$ cat src/rtl/fifo_uart_tx_pkg.sv
// Shared types and helpers for the FIFO-fed UART transmitter.
package fifo_uart_tx_pkg;

  typedef enum logic [2:0] {
    IDLE,
    LOAD,
    START,
    DATA,
    STOP
  } state_e;

  // Integer clock cycles per serial bit; the caller must keep the result >= 2.
  function automatic int unsigned clks_per_bit(input int unsigned clk_freq_hz,
                                               input int unsigned baud_rate);
    return clk_freq_hz / baud_rate;
  endfunction

endpackage

$ cat src/rtl/uart_bit_timer.sv
// Bit-period timer: counts 0..CLKS_PER_BIT-1, wraps on its own, and flags the
// last cycle of each bit period.
module uart_bit_timer #(
  parameter int unsigned CLKS_PER_BIT = 4
) (
  input  logic clk,
  input  logic reset_i,
  input  logic restart,
  output logic bit_done
);

  localparam int unsigned CNT_W = (CLKS_PER_BIT > 1) ? $clog2(CLKS_PER_BIT) : 1;
  localparam logic [CNT_W-1:0] LAST = CNT_W'(CLKS_PER_BIT - 1);

  logic [CNT_W-1:0] count;

  assign bit_done = (count == LAST);

  // NOTE: sequential state uses non-blocking assignments so every flop samples pre-edge values.
  always_ff @(posedge clk or posedge reset_i) begin
    if (reset_i) begin
      count <= '0;
    end else if (restart || bit_done) begin
      count <= '0;
    end else begin
      count <= count + 1'b1;
    end
  end

endmodule

$ cat src/rtl/fifo_uart_tx.sv
// UART transmitter that pulls words from an upstream FIFO and shifts them out
// LSB first with one start and one stop bit; all line outputs are registered.
module fifo_uart_tx
  import fifo_uart_tx_pkg::*;
#(
  parameter int unsigned CLK_FREQ_HZ = 50_000_000,
  parameter int unsigned BAUD_RATE   = 115_200,
  parameter int unsigned DATA_WIDTH  = 8
) (
  input  logic                  clk,
  input  logic                  reset_i,
  input  logic                  enable_i,
  input  logic [DATA_WIDTH-1:0] fifo_q_i,
  input  logic                  fifo_empty_i,
  output logic                  fifo_deq_o,
  output logic                  tx_o,
  output logic                  busy_o
);

  localparam int unsigned CLKS_PER_BIT = clks_per_bit(CLK_FREQ_HZ, BAUD_RATE);
  localparam int unsigned IDX_W        = (DATA_WIDTH > 1) ? $clog2(DATA_WIDTH) : 1;
  localparam logic [IDX_W-1:0] LAST_IDX = IDX_W'(DATA_WIDTH - 1);

  state_e                state, state_next;
  logic [IDX_W-1:0]      bit_idx, bit_idx_next;
  logic [DATA_WIDTH-1:0] shift_reg;
  logic                  armed;
  logic                  bit_done;
  logic                  timer_restart;

  // Timer is held at zero outside the serial states, so every entry into START begins a full bit.
  assign timer_restart = (state == IDLE) || (state == LOAD);

  uart_bit_timer #(
    .CLKS_PER_BIT(CLKS_PER_BIT)
  ) u_bit_timer (
    .clk     (clk),
    .reset_i (reset_i),
    .restart (timer_restart),
    .bit_done(bit_done)
  );

  // NOTE: every signal written here gets a default first, so no path can infer a latch.
  always_comb begin
    state_next   = state;
    bit_idx_next = bit_idx;
    case (state)
      IDLE: begin
        if (armed && enable_i && !fifo_empty_i) begin
          state_next = LOAD;
        end
      end
      LOAD: begin
        state_next = START;
      end
      START: begin
        if (bit_done) begin
          state_next   = DATA;
          bit_idx_next = '0;
        end
      end
      DATA: begin
        if (bit_done) begin
          if (bit_idx == LAST_IDX) begin
            state_next = STOP;
          end else begin
            bit_idx_next = bit_idx + 1'b1;
          end
        end
      end
      STOP: begin
        if (bit_done) begin
          state_next = IDLE;
        end
      end
      default: begin
        state_next = IDLE;
      end
    endcase
  end

  // Outputs are decoded from the next state and registered, so they line up with the state they describe.
  always_ff @(posedge clk or posedge reset_i) begin
    if (reset_i) begin
      state      <= IDLE;
      bit_idx    <= '0;
      // NOTE: the data register is reset too; it is a single word, not a memory array, so the reset is cheap.
      shift_reg  <= '0;
      armed      <= 1'b0;
      tx_o       <= 1'b1;
      busy_o     <= 1'b0;
      fifo_deq_o <= 1'b0;
    end else begin
      state   <= state_next;
      bit_idx <= bit_idx_next;
      // Holds off the first LOAD until the second edge after reset release.
      armed   <= 1'b1;
      if (state == LOAD) begin
        shift_reg <= fifo_q_i;
      end
      fifo_deq_o <= (state_next == LOAD);
      busy_o     <= (state_next != IDLE);
      case (state_next)
        START:   tx_o <= 1'b0;
        DATA:    tx_o <= shift_reg[bit_idx_next];
        default: tx_o <= 1'b1;
      endcase
    end
  end

endmodule

$ cat config.mk
export PLATFORM = asap7
export DESIGN_NAME = fifo_uart_tx
export DESIGN_NICKNAME = d
export VERILOG_FILES = /design/src/rtl/fifo_uart_tx_pkg.sv /design/src/rtl/uart_bit_timer.sv /design/src/rtl/fifo_uart_tx.sv
export SDC_FILE = /design/constraint.sdc
export NUM_CORES = 1
export LEC_CHECK = 0
export BUFFER_PORTS_ARGS = -buffer_cell BUFx4_ASAP7_75t_R
export CORE_MARGIN = 2.5
export CORE_UTILIZATION = 60
export CORNER = BC
export CTS_BUF_LIST = BUFx4_ASAP7_75t_R BUFx8_ASAP7_75t_R
export CTS_CLUSTER_SIZE = 25
export DETAILED_ROUTE_END_ITERATION = 10
export HOLD_SLACK_MARGIN = 6.0
export PLACE_DENSITY = 0.84
export SLEW_MARGIN = 10
export SYNTH_ARGS = -nofsm -noshare
export SYNTH_HDL_FRONTEND = slang
export SYNTH_HIERARCHICAL = 1
export SYNTH_MINIMUM_KEEP_SIZE = 0
export SYNTH_SLANG_ARGS = --single-unit
$ cat constraint.sdc
# times in ps, capacitances in fF
create_clock -name clk -period 350 [get_ports clk]
set_clock_uncertainty 20 [all_clocks]
set_input_delay 17.5 -clock clk [delete_from_list [all_inputs] [get_ports clk]]
set_output_delay 17.5 -clock clk [all_outputs]
set_load 2 [all_outputs]
# Yosys cells after proc, flatten, opt, wreduce, memory -nomap -nowiden
# Cells that the tools add are included.
dict set report totals {
  regBits 27
  latch_bits 0
  mem_bits_rw 0
  rom_bits 0
  n_memories 0
}
dict set report classes {
  addsub 2
  n_mul 0
  div_mod_pow 0
  n_lt_le_gt_ge 1
  eq_ne 9
  shifts 0
  n_mux 14
  n_bitwise 0
  reduce_logical 7
}
# operator count
set ops {}
lappend ops {{3-bit two-way mux} 8}
lappend ops {{3-bit case mux with 5 select lines} 1}
lappend ops {{3-bit by 2-bit == test with 1-bit output (second input constant)} 4}
lappend ops {{9-bit by 1-bit adder with 9-bit output (second input constant)} 1}
lappend ops {{9-bit == test (second input constant)} 1}
lappend ops {{9-bit two-way mux} 1}
lappend ops {{3-bit by 1-bit == test with 1-bit output (second input constant)} 2}
lappend ops {{3-bit == test (second input constant)} 2}
lappend ops {{3-bit case mux with 2 select lines} 1}
lappend ops {{3-bit by 4-bit less-than comparator with 1-bit output (second input constant)} 1}
lappend ops {{3-bit by 1-bit adder with 3-bit output (second input constant)} 1}
lappend ops {{1-bit binary-select mux with 3-bit select} 1}
lappend ops {{3-bit logical NOT} 1}
lappend ops {{3-bit nonzero test} 1}
lappend ops {{1-bit logical AND} 2}
lappend ops {{1-bit logical OR} 2}
lappend ops {{1-bit case mux with 2 select lines} 1}
lappend ops {{1-bit logical NOT} 1}
lappend ops {{1-bit two-way mux} 1}

# Logic depth before layout (Yosys ltp)
# Gate-level depths: netlist of run 1.
dict set report logic_depth {
  ltp_word 7
  depth_mapped 10
}

# By module
# The synthesis of run 1 kept the hierarchy.
# module n_inst cells_each area_each_um2 seq_area_each_um2
set by_module_without_submodules {}
lappend by_module_without_submodules {fifo_uart_tx 1 95 14.274 6.823}
lappend by_module_without_submodules {uart_bit_timer 1 44 6.736 3.412}

# Worst setup path before layout of run 1
# OpenSTA, ideal clock, no wires.
dict set report synth_timing {
  kind {register to register}
  startpoint {reg u_bit_timer.count[1]}
  endpoint {reg tx_o}
  setup_time_ps 14.8
  t_arrival_ps 224.9
  required_time_ps 315.2
  slack_ps 90.3
  path_stages_with_launch 10
  path_cell_list {DFFASRHQNx1 -> INVx1 -> OR5x1 -> NOR2x1 -> INVx1 -> OA31x2 -> AOI21x1 -> OA211x2 -> AO211x2 -> AO31x2}
}
dict set report synth_via {
  elab_chain_len 6
}
# element line_no
set synth_rtl {}
lappend synth_rtl {{start: declaration} uart_bit_timer.sv:15} ;# logic [CNT_W-1:0] count;
lappend synth_rtl {{start signal: assignment} uart_bit_timer.sv:26} ;# count <= count + 1'b1;
lappend synth_rtl {{9-bit == test (*)} uart_bit_timer.sv:17} ;# assign bit_done = (count == LAST);
lappend synth_rtl {{via bit_done} fifo_uart_tx.sv:28} ;# logic bit_done;
lappend synth_rtl {{3-bit two-way mux, on equally long branches} {fifo_uart_tx.sv:63, fifo_uart_tx.sv:57}}
lappend synth_rtl {{3-bit case mux with 2 select lines} fifo_uart_tx.sv:47} ;# case (state)
lappend synth_rtl {{1-bit binary-select mux with 3-bit select} fifo_uart_tx.sv:105} ;# DATA: tx_o <= shift_reg[bit_idx_next];
lappend synth_rtl {{1-bit two-way mux (implied by the code)} fifo_uart_tx.sv:105}
lappend synth_rtl {{1-bit case mux with 2 select lines (*)} fifo_uart_tx.sv:103} ;# case (state_next)
lappend synth_rtl {{end signal: assignment} fifo_uart_tx.sv:105}
lappend synth_rtl {{end: declaration} fifo_uart_tx.sv:16} ;# output logic tx_o,
# Mark *: on every way through the listed nets, which the timed path passes. The rest lies on a longest branch. The select of a mux whose other input is x is not followed.
# A chain may end at the register's enable or synchronous reset.

# Final worst setup path of run 1
# Ends and elaborated chain as after synthesis.

==> results of run 1 <==
-- final cells by class --
class	count	area (µm²)
clock buffer	3	0.3062
clock inverter	1	0.05832
fill	144	5.934
inverter	27	1.239
multi-input combinational	79	9.010
sequential	27	10.24
tap	42	1.225
tie	28	1.225
timing repair buffer	47	3.835
-- per-layer routing --
layer	vias up	share of wire
M7	-	0
M6	0	0
M5	0	0.015
M4	7	0.11
M3	82	0.53
M2	814	0.34
M1	588	-
-- cells in the final DEF, fill, tap and decap left out, drive strengths merged --
cell	instances
AND2	5
AND3	5
AND4	2
AO21	11
AO211	6
AO22	1
AO31	1
AO32	1
AOI21	1
AOI211	1
BUF	50
DFFASRHQN	27
INV	28
NAND2	6
NOR2	5
OA21	14
OA211	3
OA31	1
OAI21	2
OR2	1
OR3	4
OR4	4
OR5	3
TIEHI	28
XOR2	2
-- stage by stage --
step | utilization | hold slack [ps]
2_1_floorplan | - | -5.363
3_3_place_gp | 0.7368 | 15.27
3_5_place_dp | 0.7368 | 16.04
4_1_cts | 0.8205 | 7.613
5_1_grt | 0.8205 | 8.573
6_report | 0.8205 | 7.825
-- worst min-delay path by stage --
stage                     slack [ps]                             end  cells after the start
after global placement            15  u_bit_timer/count[0]$_DFF_PP0_                      2
after CTS                          8            fifo_deq_o$_DFF_PP0_                      5
after global routing               9            fifo_deq_o$_DFF_PP0_                      5
after detailed placement          16  u_bit_timer/count[0]$_DFF_PP0_                      2
after floorplan                   -5  u_bit_timer/count[0]$_DFF_PP0_                      1
final                              8            fifo_deq_o$_DFF_PP0_                      5
-- cells by family (layout without fill, tap and decap cells) --
logic type	after synthesis	in the layout
compound gates	42	42
xor+xnor	2	2
buf+inv	31	78
flops	27	27
other cells	2	28
simple gates	35	35
-- power groups by stage --
stage | logic (mW) | registers, mW | clock network, mW
floorplan | 0.165 | 0.185 | 0
global placement | 0.169 | 0.191 | 0
detailed placement | 0.171 | 0.193 | 0
CTS | 0.197 | 0.190 | 0.0568
global route | 0.207 | 0.193 | 0.0600
finish | 0.200 | 0.190 | 0.0560
-- worst max-delay path: stages (launching register included) --
cell and delay [ps]:
DFFASRHQNx1 61, INVx1 9, OR5x1 37, NOR2x1 15, AND3x1 39, AO211x2 31
OA211x2 20, AO211x2 18, AO31x2 15
==> summary.txt, run 1 <==
Clock tree
  – Clk sink count: 27
  – Worst-Skew Late Latency: ~40 ps
  – CTS resizes: 0
  – Postcts setup bufs: 0
  – Reg clk slew, reported paths: 21 ps
  – CTS Buf Count: 3
  – CTS Hold Bufs: 33
  – CTS Buffer Depth: 2
  – CTS tree: done
  – Root buf cell: BUFx4
  – H-tree depth: 1

Floorplan
  – Initial Utilization: 0.6354
  – Die area: approximately 120 µm²
  – Core Footprint: ~33 µm²
  – Rows: 21
  – Die width: roughly 11 µm
  – Chip Height: about 11 µm
  – IO Count: 15

Synthesis
  – Seq/Total Area, Yosys: 0.4872
  – Synth Instances: 139
  – Largest family of logic cells by synthesized area: compound AO/OA/AOI/OAI gates
  – Synth Warn #: 33
  – Ranking of synthesized cells by area: DFFASRHQNx1 49%, OA21x2 6.8%, AO211x2 6.7%
  – Top_reg_cell synth: DFFASRHQNx1
  – Xor/xnor share of the synthesized area: 0.01527
  – Synth cell types: 29
  – Yosys reg bits: 27
  – Post-synth top area share: 0.4872
  – Compound-Gate Fraction of Synth Area: 0.2568
  – Netlist Area Pre-Place: between 20 and 25 µm²
  – Asr flop ratio synth: 1.000
  – Simple-gate share of the synthesized area: 0.1568
  – Adder-cell share of the synthesized area: 0
  – Biggest area consumer among synthesized cells: DFFASRHQNx1
  – Synth Area per Inst: 0.1512 µm²
  – Most frequent cell after synthesis: DFFASRHQNx1
  – Commonest cells post-synth: 27 x DFFASRHQNx1, 25 x INVx1, 14 x OA21x2, 11 x AO21x1

Detailed routing
  – M3 wire len: slightly above 200 µm
  – Initial detailed-routing violation count: between 50 and 60
  – Drt drc: 0
  – M4 Wirelength: between 40 and 50 µm
  – DRT Pass-1 Iters: 3
  – Drt via density: just under 6
  – M2 wire length: 134 µm
  – WL final: 389 µm
  – DR vias: about 1500
  – Post-route ant nets: 0
  – Routed len/inst: approximately 1.5 µm

Timing
  – Tcrit/Tclk final: 0.7948
  – Post-route setup TNS: 0 ps
  – Slew Viols, Final: 0
  – Setup Viol. Count Final: 0
  – Final hold viol count: 0
  – Setup ws final: ~72 ps
  – Highest clock rate: approximately 3600 MHz
  – Min cycle time layout: about 280 ps
  – Slew @ Worst Pin: between 100 and 150 ps
  – Max_slew headroom: 0.6471
  – RSZ-0062 raised after global routing: no

Global route
  – GR M4 Demand/Resource: 0.01462
  – Vias in the first global route: between 1000 and 1500
  – Overflow after GRT: 0
  – M2 Resource Use GR: 0.08034
  – Total GRT Usage: 0.04029
  – First-pass GRT wire length: approximately 650 µm
  – Busiest grt layer: M3
  – M3 usage: 0.08940
  – Largest net degree at the start of global routing: 19

Placement
  – IO Port Bufs: 14
  – Hpwl dp: 284.3 µm
  – GPL Wtd Cong: approximately 0.47
  – DP Cell Count: ~220
  – Placed Area: 24.36 µm²
  – Dpl ws: 76.67 ps

Critical path
  – CP arrival: between 200 and 300 ps
  – Critical path class: flip-flop to flip-flop
  – Reg2Reg Depth: 8
  – CP Launch Type: flip-flop
  – Crit. End Element: flip-flop
  – Required time worst endpoint: between 300 and 400 ps
  – Crit path from: u_bit_timer/count[1]$_DFF_PP0_
  – Reg2reg start: u_bit_timer/count[1]$_DFF_PP0_
  – FF-to-FF setup slack: 72 ps
  – Worst R2R End: tx_o$_DFF_PP1_
  – Worst-path maximum fanout: 7
  – Worst Setup EP: tx_o$_DFF_PP1_

Hold path
  – Hold Crit Class: primary input to flip-flop
  – Hold path start: enable_i

Pwr
  – Clock network power share: 0.126
  – Internal: a little under 0.3 mW
  – Pwr dens: approximately 16000 nW/µm²
  – Switch share: 0.3352
  – Seq pwr share: 0.426
  – Pwr Total: roughly 0.45 mW
  – Sw Pwr: between 0.1 and 0.15 mW
  – LEAKAGE: around 13 nW
  – Max VDD drop: roughly 12000 µV
  – Logic pwr share: 0.448

Finish
  – Max reg flops: 9
  – Fraction of layout cells with a size suffix above 1: 0.4151
  – Inserted Diodes: 0
  – Non-filler cells, final: approximately 250
  – Nets: 225
  – Post-Layout Inst Area: around 27 µm²
  – Area growth, synth to finish: 29.15%

Job
  – MaxCap Viol Count: 0

Outcome
  – Status: complete, no violations
Note: power is estimated with default switching activity, not from simulation.
==> run 2: changes to the inputs <==
Settings changed: ABC_AREA set to 1, CORE_UTILIZATION 60 to 55, PLACE_DENSITY 0.84 to 0.81.
Clock period 350 ps to 254 ps, I/O delays scaled along.
==> run 2 against run 1 <==
- sequential power is 41% lower
- first-iteration DRC count is 54% lower
- critical path depth increased by 3
- sequential share of layout area shrank 5.2 points
- global-route usage increased by 0.082 points
==> summary.txt, run 2 <==
Finish
  – Post-Layout Inst Area: 31.45 µm² (was 27.13 µm²)
  – Fin util: 0.7815 (was 0.8205)
  – Most common cell after layout, fill and taps aside: BUFx2 (unchanged)
  – Inserted Diodes: 0 (unchanged)
  – Area growth, synth to finish: 32.74% (was 29.15%)
  – Max reg flops: 9 (unchanged)
  – Nets: 273 (was 225)
  – # fillers: 201 (was 144)
  – Non-filler cells, final: 306 (was 254)
  – Most frequent cells in the layout: 42 x BUFx2, 29 x NOR2x1, 28 x TIEHIx1, 27 x DFFASRHQNx1, 20 x INVx1 (was 33 x BUFx2, 28 x TIEHIx1, 27 x DFFASRHQNx1, 25 x INVx1, 17 x BUFx4)
  – Sequential cell area: 10.24 µm² (unchanged)
  – Area of the multi-input gates: 11.39 µm² (was 9.010 µm²)
  – Fraction of layout cells with a size suffix above 1: 0.3731 (was 0.4151)

Synthesis
  – Commonest cells post-synth: 30 x NOR2x1, 27 x DFFASRHQNx1, 20 x INVx1, 16 x AO21x1, 13 x NAND2x1 (was 27 x DFFASRHQNx1, 25 x INVx1, 14 x OA21x2, 11 x AO21x1)
  – Synth Warn #: 33 (unchanged)
  – Seq/Total Area, Yosys: 0.4320 (was 0.4872)
  – Netlist Area Pre-Place: 23.69 µm² (was 21.01 µm²)
  – Asr flop ratio synth: 1.000 (unchanged)
  – Most frequent cell after synthesis: NOR2x1 (was DFFASRHQNx1)
  – Post-synth top area share: 0.4320 (was 0.4872)
  – Ranking of synthesized cells by area: DFFASRHQNx1 43%, NOR2x1 11%, AO21x1 5.9% (was DFFASRHQNx1 49%, OA21x2 6.8%, AO211x2 6.7%)
  – Top_reg_cell synth: DFFASRHQNx1 (unchanged)
  – Synth Area per Inst: 0.1410 µm² (was 0.1512 µm²)
  – Biggest area consumer among synthesized cells: DFFASRHQNx1 (unchanged)
  – Yosys reg bits: 27 (unchanged)
  – Synth Instances: 168 (was 139)
  – Synth cell types: 28 (was 29)

Global route
  – Largest net degree at the start of global routing: 19 (unchanged)
  – Vias in the first global route: 1638 (was 1473)
  – Overflow after GRT: 0 (unchanged)
  – Total GRT Usage: 0.04111 (was 0.04029)
  – First-pass GRT wire length: 729 µm (was 652 µm)

Timing
  – Min cycle time layout: 246.3 ps (was 278.2 ps)
  – Slew @ Worst Pin: 108.1 ps (was 112.9 ps)
  – Setup Viol. Count Final: 0 (unchanged)
  – RSZ-0062 raised after global routing: no (unchanged)
  – Post-route setup TNS: 0 ps (unchanged)
  – Highest clock rate: 4060 MHz (was 3595 MHz)
  – Max_slew headroom: 0.6620 (was 0.6471)
  – Tcrit/Tclk final: 0.9698 (was 0.7948)
  – WHS: 6.314 ps (was 7.825 ps)
  – Slew Viols, Final: 0 (unchanged)
  – Final hold viol count: 0 (unchanged)

Detailed routing
  – Initial detailed-routing violation count: 25 (was 54)
  – Drt drc: 0 (unchanged)
  – DR vias: 1669 (was 1491)
  – Routed len/inst: 1.477 µm (was 1.531 µm)
  – WL final: 452 µm (was 389 µm)
  – Drt via density: 5.454 (was 5.870)
  – DRT Pass-1 Iters: 2 (was 3)
  – Post-route ant nets: 0 (unchanged)

Hold path
  – Hold Crit Class: primary input to asynchronous set/reset pin (was primary input to flip-flop)

Clock tree
  – CTS Buf Count: 3 (unchanged)
  – CTS tree: done (unchanged)
  – Root buf cell: BUFx4 (unchanged)
  – H-tree depth: 1 (unchanged)
  – Reg clk slew, reported paths: 21 ps (about the same)
  – Worst-Skew Late Latency: 42 ps (was 41 ps)
  – CTS Buffer Depth: 2 (unchanged)
  – Clk sink count: 27 (unchanged)

Pwr
  – Pwr dens: 7192 nW/µm² (was 16430 nW/µm²)
  – LEAKAGE: 16.92 nW (was 12.60 nW)
  – Max VDD drop: 3399 µV (was 12030 µV)

Floorplan
  – Initial Utilization: 0.5888 (was 0.6354)
  – IO Count: 15 (unchanged)
  – Core Footprint: 40.24 µm² (was 33.07 µm²)
  – Chip Height: 11.56 µm (was 10.92 µm)
  – Die area: 133.7 µm² (was 119.2 µm²)
  – Die width: 11.56 µm (was 10.92 µm)
  – Rows: 23 (was 21)

Critical path
  – Reg2reg start: u_bit_timer/count[2]$_DFF_PP0_ (was u_bit_timer/count[1]$_DFF_PP0_)
  – CP arrival: 256 ps (was 286 ps)
  – CP peak stage delay: 47 ps (was 61 ps)
  – Slowest cell on crit path: DFFASRHQNx1 (unchanged)
  – CP Launch Type: flip-flop (unchanged)
  – Reg2Reg Depth: 11 (was 8)
  – Critical-path cell list: INVx1 -> OR3x1 -> NOR2x2 -> BUFx3 -> NOR2x1 -> INVx1 -> NAND3x1 -> AO21x1 -> NAND3x1 -> AOI21x1 -> OAI21x1 (was INVx1 -> OR5x1 -> NOR2x1 -> AND3x1 -> AO211x2 -> OA211x2 -> AO211x2 -> AO31x2)
  – Worst-path maximum fanout: 5 (was 7)
  – Required time worst endpoint: 264 ps (was 358 ps)
  – Crit path buffers/inverters: 3 (was 1)
  – Delay-heaviest family, CP: simple AND/OR/NAND/NOR gates (unchanged)
  – Crit. End Element: flip-flop (unchanged)
  – Critical path class: flip-flop to flip-flop (unchanged)
  – Worst R2R End: tx_o$_DFF_PP1_ (unchanged)
  – FF-to-FF setup slack: 8 ps (was 72 ps)

Placement
  – IO Port Bufs: 14 (unchanged)
  – DP Cell Count: 257 (was 217)
  – Placed Area: 27.76 µm² (was 24.36 µm²)
  – Hpwl dp: 302.6 µm (was 284.3 µm)
  – GPL Wtd Cong: 0.5029 (was 0.4708)

Outcome
  – Status: complete, no violations (unchanged)

Job
  – MaxCap Viol Count: 0 (unchanged)
run 2: cell types whose count changed after synthesis, moves of 6 or more:
cell     delta
AOI21x1     +6
NOR2x1     +25
OAI21x1     +7
NAND2x1     +7
OA21x2     -12
AO211x2     -6
run 2: cells by family (layout without fill, tap and decap cells):
kind of cell / after synthesis / in the layout / share of synthesized area
simple gates: 66 / 66 / 0.2917
xor+xnor: 5 / 5 / 0.03385
flops: 27 / 27 / 0.4320
buf+inv: 33 / 99 / 0.08615
compound gates: 35 / 35 / 0.1526
other cells: 2 / 28 / 0.003692
run 2: final cells by class:
cell class / instances / area share
repair buffers: 67 / 0.1734
inverters: 28 / 0.04590
tie cells: 28 / 0.03894
well taps: 46 / 0.04265
flip-flops and latches: 27 / 0.3255
multi-input cells: 106 / 0.3621
clock inverters: 1 / 0.001854
clock buffers: 3 / 0.009736
run 2: repair_timing:
action,CTS,global route
gates resized for setup,0,0
endpoints found under the setup margin,0,1
endpoints found under the hold margin,38,0
setup buffers,0,3
hold buffers,42,0
run 2: worst min-delay path, cell delays in order:
cell and delay, ps:
BUFx2 10, BUFx2 12, BUFx4 17, BUFx2 13, INVx1 5, BUFx2 22
run 2: report_power, final:
part           leakage (nW)  switching [mW]  internal [mW]
combinational          13.7          0.0147         0.0199
clock                 0.261          0.0499         0.0300
sequential             2.99         0.00236          0.109
run 2: per-stage QoR:
step | setup WS [ps] | total power, mW
floorplan | 0.06201 | 0.1276
global placement | 12.37 | 0.1352
detailed placement | 9.711 | 0.1355
CTS | 7.328 | 0.2253
global route | 0.5099 | 0.2319
finish | 7.672 | 0.2262
run 2: worst max-delay path by stage:
stage          cells after the start                            from              to
2_1_floorplan                     11  u_bit_timer/count[4]$_DFF_PP0_  tx_o$_DFF_PP1_
3_3_place_gp                      11  u_bit_timer/count[2]$_DFF_PP0_  tx_o$_DFF_PP1_
3_5_place_dp                      11  u_bit_timer/count[2]$_DFF_PP0_  tx_o$_DFF_PP1_
4_1_cts                           11  u_bit_timer/count[2]$_DFF_PP0_  tx_o$_DFF_PP1_
5_1_grt                           11  u_bit_timer/count[4]$_DFF_PP0_  tx_o$_DFF_PP1_
6_report                          11  u_bit_timer/count[2]$_DFF_PP0_  tx_o$_DFF_PP1_
run 2: layer usage:
layer,wire length (µm),global-route usage
M7,0,0
M6,0,0
M5,13,0.01237
M4,34,0.01448
M3,245,0.09203
M2,158,0.07893
==> run 3: changes to the inputs <==
Settings changed: SYNTH_HIERARCHICAL 1 to unset, SYNTH_MINIMUM_KEEP_SIZE 0 to unset.
==> run 3 against run 2 <==
- synthesized cell count decreased by 0.60%
- register-to-register slack improved by 8 ps
- critical endpoint unchanged
- critical path type unchanged
- first-iteration DRC count rose to 2.6 times the previous value
==> summary.txt, run 3 <==
Critical path
  – Critical-path cell list: INVx2 -> NAND2x1 -> NOR2x1 -> NAND3x2 -> NOR2x1 -> INVx1 -> AOI21x1 -> AND2x2 -> NOR2x1 -> NOR2x1 -> OAI21x1 (was INVx1 -> OR3x1 -> NOR2x2 -> BUFx3 -> NOR2x1 -> INVx1 -> NAND3x1 -> AO21x1 -> NAND3x1 -> AOI21x1 -> OAI21x1)
  – Slowest cell on crit path: DFFASRHQNx1 (unchanged)
  – Worst-path maximum fanout: 5 (unchanged)
  – Crit. End Element: flip-flop (unchanged)
  – Crit path buffers/inverters: 2 (was 3)
  – Cell mode on critical path: NOR2x1
  – CP peak stage delay: 58 ps (was 47 ps)
  – CP Launch Type: flip-flop (unchanged)
  – CP arrival: 245 ps (was 256 ps)
  – Delay-heaviest family, CP: simple AND/OR/NAND/NOR gates (unchanged)
  – Critical path class: flip-flop to flip-flop (unchanged)
  – Required time worst endpoint: 261 ps (was 264 ps)

Global route
  – Total GRT Usage: 0.04050 (was 0.04111)
  – Overflow after GRT: 0 (unchanged)
  – First-pass GRT wire length: 723 µm (was 729 µm)
  – Vias in the first global route: 1623 (was 1638)
  – Largest net degree at the start of global routing: 18 (was 19)

Synthesis
  – Synth Warn #: 1 (was 33)
  – Biggest area consumer among synthesized cells: DFFASRHQNx1 (unchanged)
  – Synth cell types: 25 (was 28)
  – Asr flop ratio synth: 1.000 (unchanged)
  – Netlist Area Pre-Place: 22.76 µm² (was 23.69 µm²)
  – Ranking of synthesized cells by area: DFFASRHQNx1 45%, NOR2x1 8.1%, AO21x1 6.5% (was DFFASRHQNx1 43%, NOR2x1 11%, AO21x1 5.9%)
  – Synth Area per Inst: 0.1363 µm² (was 0.1410 µm²)
  – Synth Instances: 167 (was 168)
  – Post-synth top area share: 0.4497 (was 0.4320)
  – Top_reg_cell synth: DFFASRHQNx1 (unchanged)
  – Most frequent cell after synthesis: INVx1 (was NOR2x1)
  – Commonest cells post-synth: 28 x INVx1, 27 x DFFASRHQNx1, 21 x NOR2x1, 17 x AO21x1, 12 x NAND2x1 (was 30 x NOR2x1, 27 x DFFASRHQNx1, 20 x INVx1, 16 x AO21x1, 13 x NAND2x1)
  – Seq/Total Area, Yosys: 0.4497 (was 0.4320)
  – Yosys reg bits: 27 (unchanged)

Pwr
  – LEAKAGE: 14.41 nW (was 16.92 nW)
  – Pwr dens: 18740 nW/µm² (was 7192 nW/µm²)
  – Max VDD drop: 5323 µV (was 3399 µV)
  – Pwr Total: 0.5597 mW (was 0.2262 mW)

Timing
  – Max_slew headroom: 0.8216 (was 0.6620)
  – Min cycle time layout: 238.1 ps (was 246.3 ps)
  – Slew Viols, Final: 0 (unchanged)
  – Final hold viol count: 0 (unchanged)
  – Highest clock rate: 4200 MHz (was 4060 MHz)
  – Slew @ Worst Pin: 57.10 ps (was 108.1 ps)
  – Setup ws final: 15.88 ps (was 7.672 ps)
  – Post-route setup TNS: 0 ps (unchanged)
  – RSZ-0062 raised after global routing: no (unchanged)
  – Tcrit/Tclk final: 0.9375 (was 0.9698)
  – Setup Viol. Count Final: 0 (unchanged)

Clock tree
  – Clk sink count: 27 (unchanged)
  – CTS resizes: 0 (unchanged)
  – Reg clk slew, reported paths: 22 ps (was 21 ps)
  – Postcts setup bufs: 0 (unchanged)
  – CTS Buffer Depth: 2 (unchanged)
  – CTS tree: done (unchanged)
  – CTS Hold Bufs: 41 (was 42)
  – H-tree depth: 1 (unchanged)
  – Root buf cell: BUFx4 (unchanged)
  – CTS Buf Count: 3 (unchanged)
  – Worst-Skew Late Latency: 42 ps (about the same)

Floorplan
  – Die area: 130.7 µm² (was 133.7 µm²)
  – Die width: 11.43 µm (was 11.56 µm)
  – Core Footprint: 39.57 µm² (was 40.24 µm²)
  – Rows: 23 (unchanged)
  – Chip Height: 11.43 µm (was 11.56 µm)
  – Initial Utilization: 0.5752 (was 0.5888)
  – IO Count: 15 (unchanged)

Placement
  – Dpl ws: 22.26 ps (was 9.711 ps)
  – Hpwl dp: 299 µm (was 302.6 µm)
  – IO Port Bufs: 14 (unchanged)
  – GPL Wtd Cong: 0.4907 (was 0.5029)

Detailed routing
  – Routed len/inst: 1.406 µm (was 1.477 µm)
  – WL final: 419 µm (was 452 µm)
  – Post-route ant nets: 0 (unchanged)
  – DR vias: 1664 (was 1669)
  – DRT Pass-1 Iters: 2 (unchanged)
  – Drt via density: 5.584 (was 5.454)
  – Initial detailed-routing violation count: 64 (was 25)
  – Drt drc: 0 (unchanged)

Finish
  – Inserted Diodes: 0 (unchanged)
  – Fraction of layout cells with a size suffix above 1: 0.3532 (was 0.3731)
  – Nets: 265 (was 273)
  – Sequential cell area: 10.24 µm² (unchanged)
  – # fillers: 179 (was 201)
  – Area of the multi-input gates: 10.45 µm² (was 11.39 µm²)
  – Most common cell after layout, fill and taps aside: BUFx2 (unchanged)
  – Most frequent cells in the layout: 41 x BUFx2, 28 x INVx1, 28 x TIEHIx1, 27 x DFFASRHQNx1, 21 x NOR2x1 (was 42 x BUFx2, 29 x NOR2x1, 28 x TIEHIx1, 27 x DFFASRHQNx1, 20 x INVx1)
  – Max reg flops: 9 (unchanged)
  – Area growth, synth to finish: 31.20% (was 32.74%)

Outcome
  – Status: complete, no violations (unchanged)

Job
  – MaxCap Viol Count: 0 (unchanged)

Hold path
  – Hold Crit Class: primary input to flip-flop (was primary input to asynchronous set/reset pin)
## run 3: cell types whose count changed after synthesis, sizes merged, moves of 2 or more
cell and delta:
AND3 +9, NOR2 -6, AND2 +4, INV +4
NAND2 -3, NAND3 -3, NOR3 -3, XOR2 -3
OR3 +2, XNOR2 -2
## run 3: logic make-up after synthesis
kind of cell	Yosys count	synth area share
flip-flops	27	0.4497
buffers and inverters	37	0.08905
AND/OR/NAND/NOR	66	0.2960
AO/OA/AOI/OAI	36	0.1634
other	1	0.001922
## run 3: cell type report
cell class	count	share of cell area
clock inverter	1	0.001953
inverter	32	0.04932
timing repair buffer	59	0.1597
sequential	27	0.3428
multi-input combinational	102	0.3501
clock buffer	3	0.01025
tap	46	0.04492
tie	28	0.04102
## run 3: metal layers
metal / wire length [µm] / up-vias / track usage
M1: - / 662 / -
M2: 139 / 881 / 0.08390
M3: 219 / 113 / 0.08640
M4: 52 / 8 / 0.01525
M5: 8 / 0 / 0.009765
M6: 0 / 0 / 0
M7: 0 / - / 0
## run 3: per-stage QoR
step | instance area, µm² | hold slack, ps | std cells | utilization
finish | 29.86 | 7.682 | 298 | 0.7546
global route | 29.86 | 7.004 | 298 | 0.7546
CTS | 29.86 | 6.609 | 298 | 0.7546
detailed placement | 26.51 | 13.35 | 253 | 0.6699
floorplan | 23.94 | -4.383 | 194 | -
global placement | 26.51 | 13.25 | 253 | 0.6699
## run 3: worst paths after layout
path                                           startpoint                              to  slack [ps]  cells past startpoint
max                        u_bit_timer.count[0]$_DFF_PP0_                  tx_o$_DFF_PP1_          16                     11
min                                              enable_i            fifo_deq_o$_DFF_PP0_           8                      5
max reg2reg                u_bit_timer.count[0]$_DFF_PP0_                  tx_o$_DFF_PP1_          16                     11
min reg2reg                          bit_idx[2]$_DFF_PP0_            bit_idx[2]$_DFF_PP0_          28                      1
max in group asynchronous                         reset_i                  tx_o$_DFF_PP1_         175                      6
min in group asynchronous                         reset_i  u_bit_timer.count[2]$_DFF_PP0_          11                      6
## run 3: power by group
group | internal [mW] | switching [mW] | leakage, nW | total (mW)
combinational | 0.137 | 0.129 | 11.2 | 0.265
sequential | 0.181 | 0.0344 | 2.90 | 0.216
clock | 0.0300 | 0.0485 | 0.261 | 0.0785
## run 3: worst min-delay path, cell delays in order
cell    delay (ps)
BUFx2           10
BUFx4           17
BUFx2           12
AND5x1          16
BUFx2           13
